`src/rtl/fir_pkg.sv`:
```
// Shared constants and state encoding for the FIR tap sequencer.
// Pure declarations: no latency, no flow control.
package fir_pkg;

    localparam int FIR_TAPS   = 10;
    localparam int FIR_DATA_W = 30;
    localparam int FIR_COEF_W = 16;
    localparam int FIR_ADDR_W = 4;
    localparam int LAST_IDX   = FIR_TAPS - 1;

    typedef enum logic [1:0] {
        IDLE  = 2'd0,
        RUN   = 2'd1,
        DRAIN = 2'd2,
        DONE  = 2'd3
    } state_t;

    function automatic int last_idx(input int taps);
        return taps - 1;
    endfunction

endpackage

```
`src/rtl/fir_delay_line.sv`:
```
// TAPS-deep sample shift register with one combinational index-read port.
// Shift takes effect on the enabling edge; read is same-cycle; no backpressure.
module fir_delay_line
    import fir_pkg::*;
#(
    parameter int TAPS   = FIR_TAPS,
    parameter int DATA_W = FIR_DATA_W,
    parameter int ADDR_W = FIR_ADDR_W
) (
    input  logic              i_clk,
    input  logic              i_rst_n,
    input  logic              i_shift_en,
    input  logic [DATA_W-1:0] i_din,
    input  logic [ADDR_W-1:0] i_rd_idx,
    output logic [DATA_W-1:0] o_rd_dat
);

    logic [TAPS-1:0][DATA_W-1:0] r_tap;

    always_ff @(posedge i_clk or negedge i_rst_n) begin
        if (!i_rst_n) begin
            r_tap <= '0;
        end else if (i_shift_en) begin
            r_tap <= {r_tap[TAPS-2:0], i_din};
        end
    end

    // Compare-and-select keeps out-of-range indices at zero instead of X.
    always_comb begin
        o_rd_dat = '0;
        for (int i = 0; i < TAPS; i++) begin
            if (i_rd_idx == ADDR_W'(i)) begin
                o_rd_dat = r_tap[i];
            end
        end
    end

endmodule

```
`src/rtl/fir_tap_sequencer.sv`:
```
// Shifts each sample into the delay line, then streams tap/coefficient pairs and enables to the MAC.
// Sample-to-oDone latency TAPS+3; no backpressure, strobes outside IDLE are dropped with oOverrun.
module fir_tap_sequencer
    import fir_pkg::*;
#(
    parameter int TAPS   = FIR_TAPS,
    parameter int DATA_W = FIR_DATA_W,
    parameter int COEF_W = FIR_COEF_W,
    parameter int ADDR_W = FIR_ADDR_W
) (
    input  logic              iClk12M,
    input  logic              iRsn,
    input  logic              iEnSample,
    input  logic [DATA_W-1:0] iFirIn,
    input  logic [COEF_W-1:0] iCoeffRdata,
    output logic              oCsn,
    output logic [ADDR_W-1:0] oAddr,
    output logic [DATA_W-1:0] oDelay,
    output logic [COEF_W-1:0] oCoeff,
    output logic              oEnMul,
    output logic              oEnAddAcc,
    output logic              oAccClr,
    output logic              oBusy,
    output logic              oDone,
    output logic              oOverrun
);

    localparam logic [ADDR_W-1:0] LAST_ADDR = ADDR_W'(last_idx(TAPS));

    state_t            r_state;
    state_t            w_state_nxt;
    logic [ADDR_W-1:0] r_idx;
    logic [ADDR_W-1:0] w_idx_nxt;
    logic              r_drain_cnt;
    logic              w_drain_nxt;
    logic              w_accept;
    logic              w_issue;

    logic              r_s1_vld;
    logic              r_s2_vld;
    logic [ADDR_W-1:0] r_s1_idx;
    logic [DATA_W-1:0] r_delay_hold;
    logic [COEF_W-1:0] r_coeff_hold;
    logic              r_overrun;
    logic [DATA_W-1:0] w_tap_rd;

    fir_delay_line #(
        .TAPS   (TAPS),
        .DATA_W (DATA_W),
        .ADDR_W (ADDR_W)
    ) u_delay_line (
        .i_clk      (iClk12M),
        .i_rst_n    (iRsn),
        .i_shift_en (w_accept),
        .i_din      (iFirIn),
        .i_rd_idx   (r_s1_idx),
        .o_rd_dat   (w_tap_rd)
    );

    always_ff @(posedge iClk12M or negedge iRsn) begin
        if (!iRsn) begin
            r_state     <= IDLE;
            r_idx       <= '0;
            r_drain_cnt <= 1'b0;
        end else begin
            r_state     <= w_state_nxt;
            r_idx       <= w_idx_nxt;
            r_drain_cnt <= w_drain_nxt;
        end
    end

    always_comb begin
        w_state_nxt = r_state;
        w_idx_nxt   = r_idx;
        w_drain_nxt = r_drain_cnt;
        w_accept    = 1'b0;
        w_issue     = 1'b0;
        oBusy       = 1'b0;
        oAccClr     = 1'b0;
        oDone       = 1'b0;
        case (r_state)
            IDLE: begin
                if (iEnSample) begin
                    w_accept    = 1'b1;
                    w_idx_nxt   = '0;
                    w_state_nxt = RUN;
                end
            end
            RUN: begin
                w_issue = 1'b1;
                oBusy   = 1'b1;
                // idx is zero in RUN only on the first read of a sequence.
                oAccClr = (r_idx == '0);
                if (r_idx == LAST_ADDR) begin
                    w_idx_nxt   = '0;
                    w_drain_nxt = 1'b0;
                    w_state_nxt = DRAIN;
                end else begin
                    w_idx_nxt = r_idx + 1'b1;
                end
            end
            DRAIN: begin
                oBusy       = 1'b1;
                w_drain_nxt = 1'b1;
                if (r_drain_cnt) begin
                    w_drain_nxt = 1'b0;
                    w_state_nxt = DONE;
                end
            end
            DONE: begin
                oDone       = 1'b1;
                w_state_nxt = IDLE;
            end
            default: begin
                w_state_nxt = IDLE;
            end
        endcase
    end

    assign oCsn  = ~w_issue;
    assign oAddr = r_idx;

    // Stage 1 lines up with the SRAM read data; stage 2 is the accumulate slot.
    always_ff @(posedge iClk12M or negedge iRsn) begin
        if (!iRsn) begin
            r_s1_vld     <= 1'b0;
            r_s2_vld     <= 1'b0;
            r_s1_idx     <= '0;
            r_delay_hold <= '0;
            r_coeff_hold <= '0;
            r_overrun    <= 1'b0;
        end else begin
            r_s1_vld  <= w_issue;
            r_s1_idx  <= r_idx;
            r_s2_vld  <= r_s1_vld;
            r_overrun <= iEnSample && (r_state != IDLE);
            if (r_s1_vld) begin
                r_delay_hold <= w_tap_rd;
                r_coeff_hold <= iCoeffRdata;
            end
        end
    end

    assign oEnMul    = r_s1_vld;
    assign oEnAddAcc = r_s2_vld;
    assign oDelay    = r_s1_vld ? w_tap_rd    : r_delay_hold;
    assign oCoeff    = r_s1_vld ? iCoeffRdata : r_coeff_hold;
    assign oOverrun  = r_overrun;

endmodule
```
`config.mk`:
```
export PLATFORM = asap7
export DESIGN_NAME = fir_tap_sequencer
export DESIGN_NICKNAME = d
export VERILOG_FILES = /design/src/rtl/fir_pkg.sv /design/src/rtl/fir_delay_line.sv /design/src/rtl/fir_tap_sequencer.sv
export SDC_FILE = /design/constraint.sdc
export NUM_CORES = 1
export LEC_CHECK = 0
export CAP_MARGIN = 30
export CORE_MARGIN = 1.2
export CORE_UTILIZATION = 23
export CORNER = BC
export CTS_CLUSTER_SIZE = 10
export DETAILED_ROUTE_END_ITERATION = 10
export DONT_BUFFER_PORTS = 1
export GPL_ROUTABILITY_DRIVEN = 1
export GPL_TIMING_DRIVEN = 0
export PLACE_DENSITY_LB_ADDON = 0.12
export SYNTH_ARGS = -nofsm -noshare
export SYNTH_HDL_FRONTEND = slang
export SYNTH_SLANG_ARGS = --single-unit
```
`constraint.sdc`:
```
# times in ps, capacitances in fF
create_clock -name iClk12M -period 250 [get_ports iClk12M]
set_input_delay 50 -clock iClk12M [delete_from_list [all_inputs] [get_ports iClk12M]]
set_output_delay 50 -clock iClk12M [all_outputs]
set_load 2 [all_outputs]
```
==> flow_summary.toml, run 1 <==
[outcome]
outcome = "finished with violations"
violations = "negative setup slack"

[yosys]
synth.top_cells.by_area = "DFFASRHQNx1 52%, OA21x2 8.3%, NAND2x1 7.7%"
synthDistinctLibCells = 34
seq_area_frac_synth = 0.5231
syn_avg_cell_area_um2 = 0.1530
ys_ff_latch = 360
synth.most_common_cell = "DFFASRHQNx1"
synth_flop_cell = "DFFASRHQNx1"
synth_common_cells = "360 x DFFASRHQNx1, 231 x NAND2x1, 213 x OA21x2"
async_flop_share = 1.000
yosys.area.top_type = "DFFASRHQNx1"
syn_area_um2 = 260.9
synth_top_area_frac = 0.5231
syn_inst = 1705
yosys_warnings = 1

[critical_path]
crit_path_end_kind = "output port"
critPathSlowestCell = "DFFASRHQNx1"
timing.rr.end = "u_delay_line.r_tap[287]$_DFFE_PN0P_"
rr_worst_depth = 7
startpoint = "r_s1_idx[2]$_DFF_PN0_"
arrival_ps = 280
r2r-start = "r_state[0]$_DFFE_PN0P_"
cp_common_cell = "BUFx6f"
cp-start-kind = "flip-flop"
cp_max_fo = 6
crit_chain = "BUFx6f -> BUFx12f -> OR4x1 -> BUFx6f -> OA22x2 -> AO32x2 -> AOI22x1"
path_class = "reg2out"
crit_path_end = "oDelay[21]"
rrSetupSlack_ps = 18
worstPathRequired_ps = 200
cpPeakStageDelay_ps = 41

[power_and_ir_drop]
ir_drop_mv = 7.008
power.leakage_nw = 172.9
cellPowerDensity_nw_per_um2 = 40350

[routing]
wl_mm = 7.810
route.detailed.drc = 0
drtPass1Iterations = 4
wl_per_cell_um = 3.020
via_per_inst = 6.990
first_iter_violations = 314
drtAntennaViolNets = 0
vias = 18080

[layout]
drive_gt1_frac = 0.3345
final-seq-area_um2 = 136.5
postLayoutCoreUtil = 0.2826
n_antenna_cell = 0
fillers = 5106
fin_nets = 2323
multi_input_area_um2 = 107.0
area_delta_synth_final_pct = 21.80

[clock_tree]
cts_tree = "built"
cts.reportedPaths.clkPinSlew_ps = 10
insertion_delay_ps = 73
cts_max_level = 2
root_buffer = "BUFx8"
clkSinkCount = 360
cts_buffer_depth = 3
cts_buffers = 41

[placement]
gp_congestion = 0.5535
io_buffers = 0
dp_hpwl_mm = 5.778

[sta]
fin_setup_tns_ps = -2465
grt_setup_unrepaired = "true"
post-route-period-util = 1.318
period_minus_slack_ps = 329.5
slew_headroom = 0.2002
finalMaxSlewViolations = 0
fin_skew_ps = 9.153
setup_ws_ps = -79.53
hold_violations = 0
setup_viol = 46
worstMarginPinSlew_ps = 256.0
fmax_ghz = 3.035

[grt]
grt_util_m2 = 0.1687
grt_pass1_vias = 16180
m4_usage = 0.01788
grt_busiest_layer = "M2"
grt_pass1_wl_mm = 11.05
overflow = 0
use_m3 = 0.1463
grt_usage = 0.07075
grt_max_degree = 184

[floorplan]
dieWidth_um = 36.08
num_rows = 124
fp.dieH_um = 36.08
io_pins = 106
die_area_um2 = 1302
core_um2 = 1125
start_util = 0.2320

[flow_run]
maxCapViolCount = 0

[worst_hold_path]
hp-class = "in2async"
## cells in the final DEF, fill, tap and decap left out, types with 36 or more instances in the layout
cell type	netlist	routed
BUFx3	15	36
BUFx2	89	196
DFFASRHQNx1	360	360
NOR2x1	83	81
NAND2x1	231	225
AO21x1	95	95
AOI21x1	100	100
AO222x2	41	41
OR3x1	48	47
OA21x2	213	213
AND2x2	102	102
INVx1	169	167
TIEHIx1	1	360
BUFx16f	0	39
## critical path: cells and delay by family (launching register included)
kind / cells / cell delay, ps
buffers and inverters: 3 / 54
flip-flops: 1 / 41
AO/OA/AOI/OAI: 3 / 67
AND/OR/NAND/NOR: 1 / 34
## final cells by class
class                           count  area share
Multi-Input combinational cell   1046      0.3369
Tap cell                          311     0.02854
Buffer                            123     0.04006
Timing Repair inverter              1   0.0003212
Tie cell                          360     0.04955
Sequential cell                   360      0.4295
Clock inverter                      1   0.0004588
Timing Repair Buffer              167     0.04887
Clock buffer                       43     0.04111
Inverter                          174     0.02473
## repair_timing
item / CTS / global route
hold endpoints to repair: 154 / 0
pin swaps: 23 / 19
resized for setup: 99 / 24
cloned: 5 / 3
setup buffers: 26 / 4
endpoints found under the setup margin: 63 / 47
hold buffers: 129 / 0
## state kept, by name (all words and copies together), names as in the netlist
register / count
u_delay_line.r_tap: 300
oOverrun: 1
oAddr: 4
r_s1_idx: 4
r_coeff_hold: 16
oEnAddAcc: 1
oEnMul: 1
r_drain_cnt: 1
r_delay_hold: 30
r_state: 2
## where the power goes
part / internal (mW) / leakage (nW) / total (mW) / switching [mW]
combinational: 2.73 / 115 / 5.91 / 3.18
clock: 1.48 / 13.3 / 2.39 / 0.912
sequential: 3.71 / 44.9 / 4.53 / 0.813
total: 7.92 / 173 / 12.8 / 4.90
## worst min-delay path by stage
stage	to	slack, ps	depth (start not counted)
3_3_place_gp	r_coeff_hold[1]$_DFF_PN0_	41	1
6_report	u_delay_line.r_tap[4]$_DFFE_PN0P_	7	4
5_1_grt	r_coeff_hold[14]$_DFF_PN0_	2	3
4_1_cts	r_coeff_hold[6]$_DFF_PN0_	0.4	3
2_1_floorplan	oAddr[0]$_DFFE_PN0P_	33	0
3_5_place_dp	u_delay_line.r_tap[4]$_DFFE_PN0P_	33	0
## metrics by stage
stage	area [um^2]	setup slack, ps	hold slack, ps	total power, mW	std cells
after CTS	315.5	-90.23	0.3530	12.89	2579
final	317.8	-79.53	6.531	12.82	2586
after detailed placement	286.5	-32.43	33.37	9.999	2377
after floorplan	276.6	11.99	33.10	8.863	2064
after global routing	317.8	-93.64	2.351	13.34	2586
after global placement	285.7	-31.25	41.11	9.945	2375
## routing by layer
layer | share of wire | wire length, um
M7 | 0 | 0
M6 | 0 | 0
M5 | 0.019 | 150
M4 | 0.058 | 454
M3 | 0.50 | 3867
M2 | 0.43 | 3338
## cell families after synthesis
group | count (synthesis) | share of synthesized area
other cells | 1 | 0.0001677
simple gates | 488 | 0.1646
compound gates | 553 | 0.2398
flops | 360 | 0.5231
buf+inv | 300 | 0.07047
xor+xnor | 3 | 0.001844
(Power assumes the default switching activity.)
==> run 2, diff against run 1 <==
--- a/config.mk
+++ b/config.mk
@@ -9,3 +9,3 @@
 export CORE_MARGIN = 1.2
-export CORE_UTILIZATION = 23
+export CORE_UTILIZATION = 60
 export CORNER = BC
--- a/constraint.sdc
+++ b/constraint.sdc
@@ -4,2 +4,2 @@
 set_output_delay 50 -clock iClk12M [all_outputs]
-set_load 2 [all_outputs]
+set_load 1 [all_outputs]
==> run 2 against run 1 <==
Effect of this change:
- the flow still finishes with violations (negative setup slack)
- setup slack improved by 3.0 ps
- sequential share of layout area up 1.6 points
- count of clock-buffer cells in the layout is 17 higher
- first-iteration DRC count up 64%
- register-to-register slack worse by 5 ps
- non-clock buffer count unchanged
- flip-flop and latch count unchanged
- cell count down 5.6%
- global-route usage up 6.7 points
- power shrank 8.2%
- via count increased by 2.7%
- critical path type unchanged
- largest power group unchanged
==> flow_summary.toml, run 2 (same netlist as run 1, synthesis figures left out) <==
[outcome]
outcome = "finished with violations"
violations = "negative setup slack"

[routing]
via_per_inst = 7.601
drtAntennaViolNets = 0
drtPass1Iterations = 4
wl_mm = 6.229
vias = 18560
wl_per_cell_um = 2.551
first_iter_violations = 516
route.detailed.drc = 0

[critical_path]
rrSetupSlack_ps = 13
rr_worst_depth = 8
cp-start-kind = "flip-flop"
cp_max_fo = 8
worstPathRequired_ps = 200
path_class = "reg2out"
crit_path_end_kind = "output port"
arrival_ps = 277

[floorplan]
dieWidth_um = 23.25
start_util = 0.6115
num_rows = 76
die_area_um2 = 540.6
fp.dieH_um = 23.25
io_pins = 106
core_um2 = 426.6

[clock_tree]
root_buffer = "BUFx4"
insertion_delay_ps = 76
cts_max_level = 2
cts_tree = "built"
clkSinkCount = 360
cts_buffer_depth = 3
cts.reportedPaths.clkPinSlew_ps = 12
cts_buffers = 43

[layout]
final_cell_mix = "360 x DFFASRHQNx1, 360 x TIEHIx1, 229 x NAND2x1"
drive_gt1_frac = 0.3341
fin_cells = 2442
largestRegisters = "u_delay_line.r_tap x300, r_delay_hold x30, r_coeff_hold x16"
largest_reg_flops = 300
largest_register = "u_delay_line.r_tap"
n_antenna_cell = 0
area_delta_synth_final_pct = 17.46
fin_nets = 2324

[sta]
hold_violations = 0
finalMaxSlewViolations = 0
fmax_ghz = 3.062
grt_setup_unrepaired = "true"
post-route-period-util = 1.306
setup_viol = 44
fin_setup_tns_ps = -2153
worstMarginPinSlew_ps = 235.9
period_minus_slack_ps = 326.6
fin_hold_ws_ps = 6.472
slew_headroom = 0.2627
fin_skew_ps = 5.296
setup_ws_ps = -76.55

[placement]
dp_hpwl_mm = 4.446
place_inst = 2216
gp_congestion = 0.5902
io_buffers = 0

[worst_hold_path]
hp-class = "in2reg"
hold_path_depth = 3

[grt]
overflow = 0
grt_max_degree = 224
grt_pass1_vias = 16130
grt_pass1_wl_mm = 9.295
grt_usage = 0.1376

[flow_run]
maxCapViolCount = 0

[power_and_ir_drop]
total_power_mw = 11.76
power.leakage_nw = 163.7
cellPowerDensity_nw_per_um2 = 38390
ir_drop_mv = 13.34
[run 2: cell types whose count changed in the layout (fill, tap and decap cells not counted), moves of 4 or more]
cell / delta
AO32x2: -5
BUFx12f: -7
NAND2x2: -4
BUFx8: +40
NAND2x1: +4
BUFx16f: -36
AO32x1: +5
BUFx4: +5
BUFx2: +18
[run 2: final timing paths]
path | end | from
min in group asynchronous | u_delay_line.r_tap[187]$_DFFE_PN0P_ | iRsn
min reg2reg | r_delay_hold[20]$_DFF_PN0_ | r_delay_hold[20]$_DFF_PN0_
max | oDelay[21] | r_s1_idx[2]$_DFF_PN0_
min | r_coeff_hold[4]$_DFF_PN0_ | iCoeffRdata[4]
max in group asynchronous | oEnMul$_DFF_PN0_ | iRsn
max reg2reg | u_delay_line.r_tap[271]$_DFFE_PN0P_ | r_state[0]$_DFFE_PN0P_
[run 2: metrics by stage]
stage	cell area (um^2)	setup WS [ps]	util
2_1_floorplan	276.6	14.57	-
3_3_place_gp	281.0	-20.12	0.6587
3_5_place_dp	281.0	-21.36	0.6587
4_1_cts	304.2	-77.04	0.7131
5_1_grt	306.4	-85.14	0.7183
6_report	306.4	-76.55	0.7183
[run 2: cell type report]
class                           instances  area, um^2
Tap cell                              152       4.432
Clock buffer                           60       9.069
Fill cell                            2147       120.2
Buffer                                123       12.41
Multi-Input combinational cell       1046       106.5
Sequential cell                       360       136.5
Inverter                              174       7.829
Timing Repair Buffer                  167       13.97
Tie cell                              360       15.75
[run 2: power by group]
| group | switching (mW) | internal (mW) | leakage (nW) | total, mW |
|---|---|---|---|---|
| combinational | 2.97 | 2.64 | 111 | 5.61 |
| clock | 0.738 | 0.904 | 7.63 | 1.64 |
| sequential | 0.812 | 3.70 | 44.9 | 4.52 |
| total | 4.52 | 7.25 | 164 | 11.8 |
[run 2: critical path: stages, from the launching register on]
cell and delay, ps:
DFFASRHQNx1 43, BUFx6f 20, BUFx12f 15, OR4x1 32
BUFx6f 18, OA22x2 17, AO32x1 32, AOI22x1 18
[run 2: timing repair]
action | in CTS | in global routing
hold endpoints to repair | 272 | 66
cloned | 4 | 1
setup buffers | 18 | 4
endpoints found under the setup margin | 47 | 45
pin swaps | 32 | 17
hold buffers | 128 | 11
[run 2: metal layers]
| metal | vias to the layer above | track usage | part of all wire | routed length, um |
|---|---|---|---|---|
| M7 | - | 0 | 0 | 0 |
| M6 | 0 | 0 | 0.00080 | 5 |
| M5 | 2 | 0.02198 | 0.021 | 131 |
| M4 | 145 | 0.04051 | 0.14 | 850 |
| M3 | 1425 | 0.2875 | 0.51 | 3146 |
| M2 | 10530 | 0.3244 | 0.34 | 2095 |
| M1 | 6457 | - | - | - |
==> run 3, diff against run 2 <==
- ABC_AREA: unset -> 1
==> run 3 against run 2 <==
Effect of this change:
- the flow still finishes with violations (negative setup slack)
- die area up 6.8%
- synthesized area grew 7.6%
- critical path depth up 3
- power up 13%
- sequential power increased by 3%
- clock skew rose by 1.5 ps
- via count down 0.91%
- flip-flop and latch count stayed put
- routed wire length shrank 3.3%
- clock power increased by 37%
- critical endpoint is now oDelay[27]
- largest cell class unchanged
==> flow_summary.toml, run 3 <==
[routing]
wl_mm = 6.022
wl_m3_mm = 3.084
via_per_inst = 7.204
drtAntennaViolNets = 0
first_iter_violations = 370
route.detailed.drc = 0
wl_per_cell_um = 2.359
vias = 18390
drtPass1Iterations = 6
wl_m2_mm = 2.076
wl_m4_um = 704

[sta]
post-route-period-util = 1.257
hold_violations = 0
setup_viol = 30
slew_headroom = 0.3330
fin_setup_tns_ps = -1781
worstMarginPinSlew_ps = 213.4
period_minus_slack_ps = 314.2
finalMaxSlewViolations = 0
setup_ws_ps = -64.19
fmax_ghz = 3.183
grt_setup_unrepaired = "true"
fin_skew_ps = 6.758

[yosys]
ys_ff_latch = 360
yosys.area.top_type = "DFFASRHQNx1"
synth_common_cells = "360 x DFFASRHQNx1, 293 x NOR2x1, 237 x AO21x1"
synth_flop_cell = "DFFASRHQNx1"
synth.top_cells.by_area = "DFFASRHQNx1 49%, NOR2x1 9.1%, AO21x1 7.4%"
synthDistinctLibCells = 32
yosys_warnings = 1
syn_inst = 1876
async_flop_share = 1.000
synth.most_common_cell = "DFFASRHQNx1"
seq_area_frac_synth = 0.4863
syn_area_um2 = 280.6
syn_avg_cell_area_um2 = 0.1496
synth_top_area_frac = 0.4863

[critical_path]
path_buf_inv = 5
worstPathRequired_ps = 200
startpoint = "r_s1_idx[2]$_DFF_PN0_"
path_class = "reg2out"
cp_max_fo = 6
cpPeakStageDelay_ps = 49
critPathTopFamily = "buffers and inverters"
crit_path_end_kind = "output port"
cp-start-kind = "flip-flop"
cp_common_cell = "INVx3"
arrival_ps = 264
r2r-start = "r_state[0]$_DFFE_PN0P_"
critPathSlowestCell = "DFFASRHQNx1"
crit_chain = "BUFx3 -> INVx3 -> NAND2x2 -> NOR2x2 -> INVx3 -> BUFx6f -> BUFx12f -> OA21x2 -> OAI21x1 -> AOI21x1"

[layout]
largestRegisters = "u_delay_line.r_tap x300, r_delay_hold x30, r_coeff_hold x16"
largest_reg_flops = 300
design_area_um2 = 328.9
n_antenna_cell = 0
largest_register = "u_delay_line.r_tap"
drive_gt1_frac = 0.2063
area_delta_synth_final_pct = 17.21
final_cell_mix = "360 x DFFASRHQNx1, 360 x TIEHIx1, 288 x NOR2x1"
fillers = 2280
fin_nets = 2446

[floorplan]
core_um2 = 459.6
fp.dieH_um = 24.03
die_area_um2 = 577.2
dieWidth_um = 24.03
start_util = 0.6106
num_rows = 79
io_pins = 106

[clock_tree]
cts_buffer_depth = 3
clkSinkCount = 360
cts_buffers = 41
cts_max_level = 2
cts_tree = "built"
insertion_delay_ps = 71
root_buffer = "BUFx8"
cts.reportedPaths.clkPinSlew_ps = 9

[worst_hold_path]
hp-class = "in2reg"
hold_path.startpoint = "iFirIn[12]"

[power_and_ir_drop]
power.leakage_nw = 154.3
cellPowerDensity_nw_per_um2 = 40570
ir_drop_mv = 18.00

[grt]
grt_pass1_wl_mm = 9.272
overflow = 0
grt_usage = 0.1246
grt_pass1_vias = 16810
grt_max_degree = 189

[placement]
io_buffers = 0
dp_hpwl_mm = 4.392
placed_area_um2 = 300.9
gp_congestion = 0.5996

[outcome]
violations = "negative setup slack"
outcome = "finished with violations"

[flow_run]
maxCapViolCount = 0
-- run 3: per-layer routing --
metal  track usage  vias to the layer above  share of wire
M7               0                        -        0.00017
M6               0                        2              0
M5         0.02198                        2          0.026
M4         0.03010                      152           0.12
M3          0.2619                     1160           0.51
M2          0.2961                    10370           0.34
M1               -                     6703              -
-- run 3: report_power, final --
| part | internal (mW) | switching, mW | total [mW] |
|---|---|---|---|
| combinational | 2.78 | 3.69 | 6.46 |
| clock | 1.39 | 0.849 | 2.24 |
| sequential | 3.70 | 0.939 | 4.64 |
-- run 3: worst paths after layout --
| check | end | cells past startpoint | slack (ps) |
|---|---|---|---|
| setup reg to reg | u_delay_line.r_tap[1]$_DFFE_PN0P_ | 8 | 10 |
| setup / recovery | oDelay[27] | 10 | -64 |
| min in group asynchronous | u_delay_line.r_tap[148]$_DFFE_PN0P_ | 2 | 13 |
| hold reg to reg | u_delay_line.r_tap[298]$_DFFE_PN0P_ | 1 | 41 |
| max in group asynchronous | r_delay_hold[26]$_DFF_PN0_ | 4 | 59 |
| hold / removal | u_delay_line.r_tap[12]$_DFFE_PN0P_ | 3 | 6 |
-- run 3: cells by family after synthesis --
family / count (synthesis) / synth area share
flops: 360 / 0.4863
xor+xnor: 2 / 0.001143
other cells: 1 / 0.0001559
buf+inv: 331 / 0.06983
simple gates: 671 / 0.2568
compound gates: 511 / 0.1858
-- run 3: worst register-to-register path: stages, from the launching register on --
cell and delay [ps]:
DFFASRHQNx1 39, BUFx2 22, AND2x4 22, NAND2x2 25, BUFx3 26, BUFx3 29
NAND2x1 31, OA21x2 17, BUFx2 12
-- run 3: timing repair --
action | CTS | global route
hold endpoints to repair | 219 | 73
hold buffers | 93 | 2
pin swaps | 13 | 24
endpoints found under the setup margin | 47 | 49
setup buffers | 11 | 6
cloned | 5 | 0
-- run 3: per-stage QoR --
stage            util  setup slack [ps]  instances  hold slack [ps]  power [mW]
4_1_cts        0.7081            -62.93       2543            1.488       13.20
3_3_place_gp   0.6548            -14.87       2393            41.03       10.35
3_5_place_dp   0.6548            -16.21       2393            41.58       10.45
6_report       0.7157            -64.19       2553            5.637       13.35
2_1_floorplan       -             14.59       2235            33.10       9.609
5_1_grt        0.7157            -72.98       2553            1.152       13.76
-- run 3: area by class of cell --
| cell class | instances | area [um^2] | share of cell area |
|---|---|---|---|
| sequential | 360 | 136.5 | 0.4149 |
| timing repair buffer | 119 | 10.16 | 0.03090 |
| tie | 360 | 15.75 | 0.04787 |
| clock buffer | 41 | 12.42 | 0.03777 |
| buffer | 134 | 14.24 | 0.04331 |
| tap | 158 | 4.607 | 0.01401 |
| multi-input combinational | 1184 | 126.5 | 0.3845 |
| inverter | 197 | 8.806 | 0.02677 |
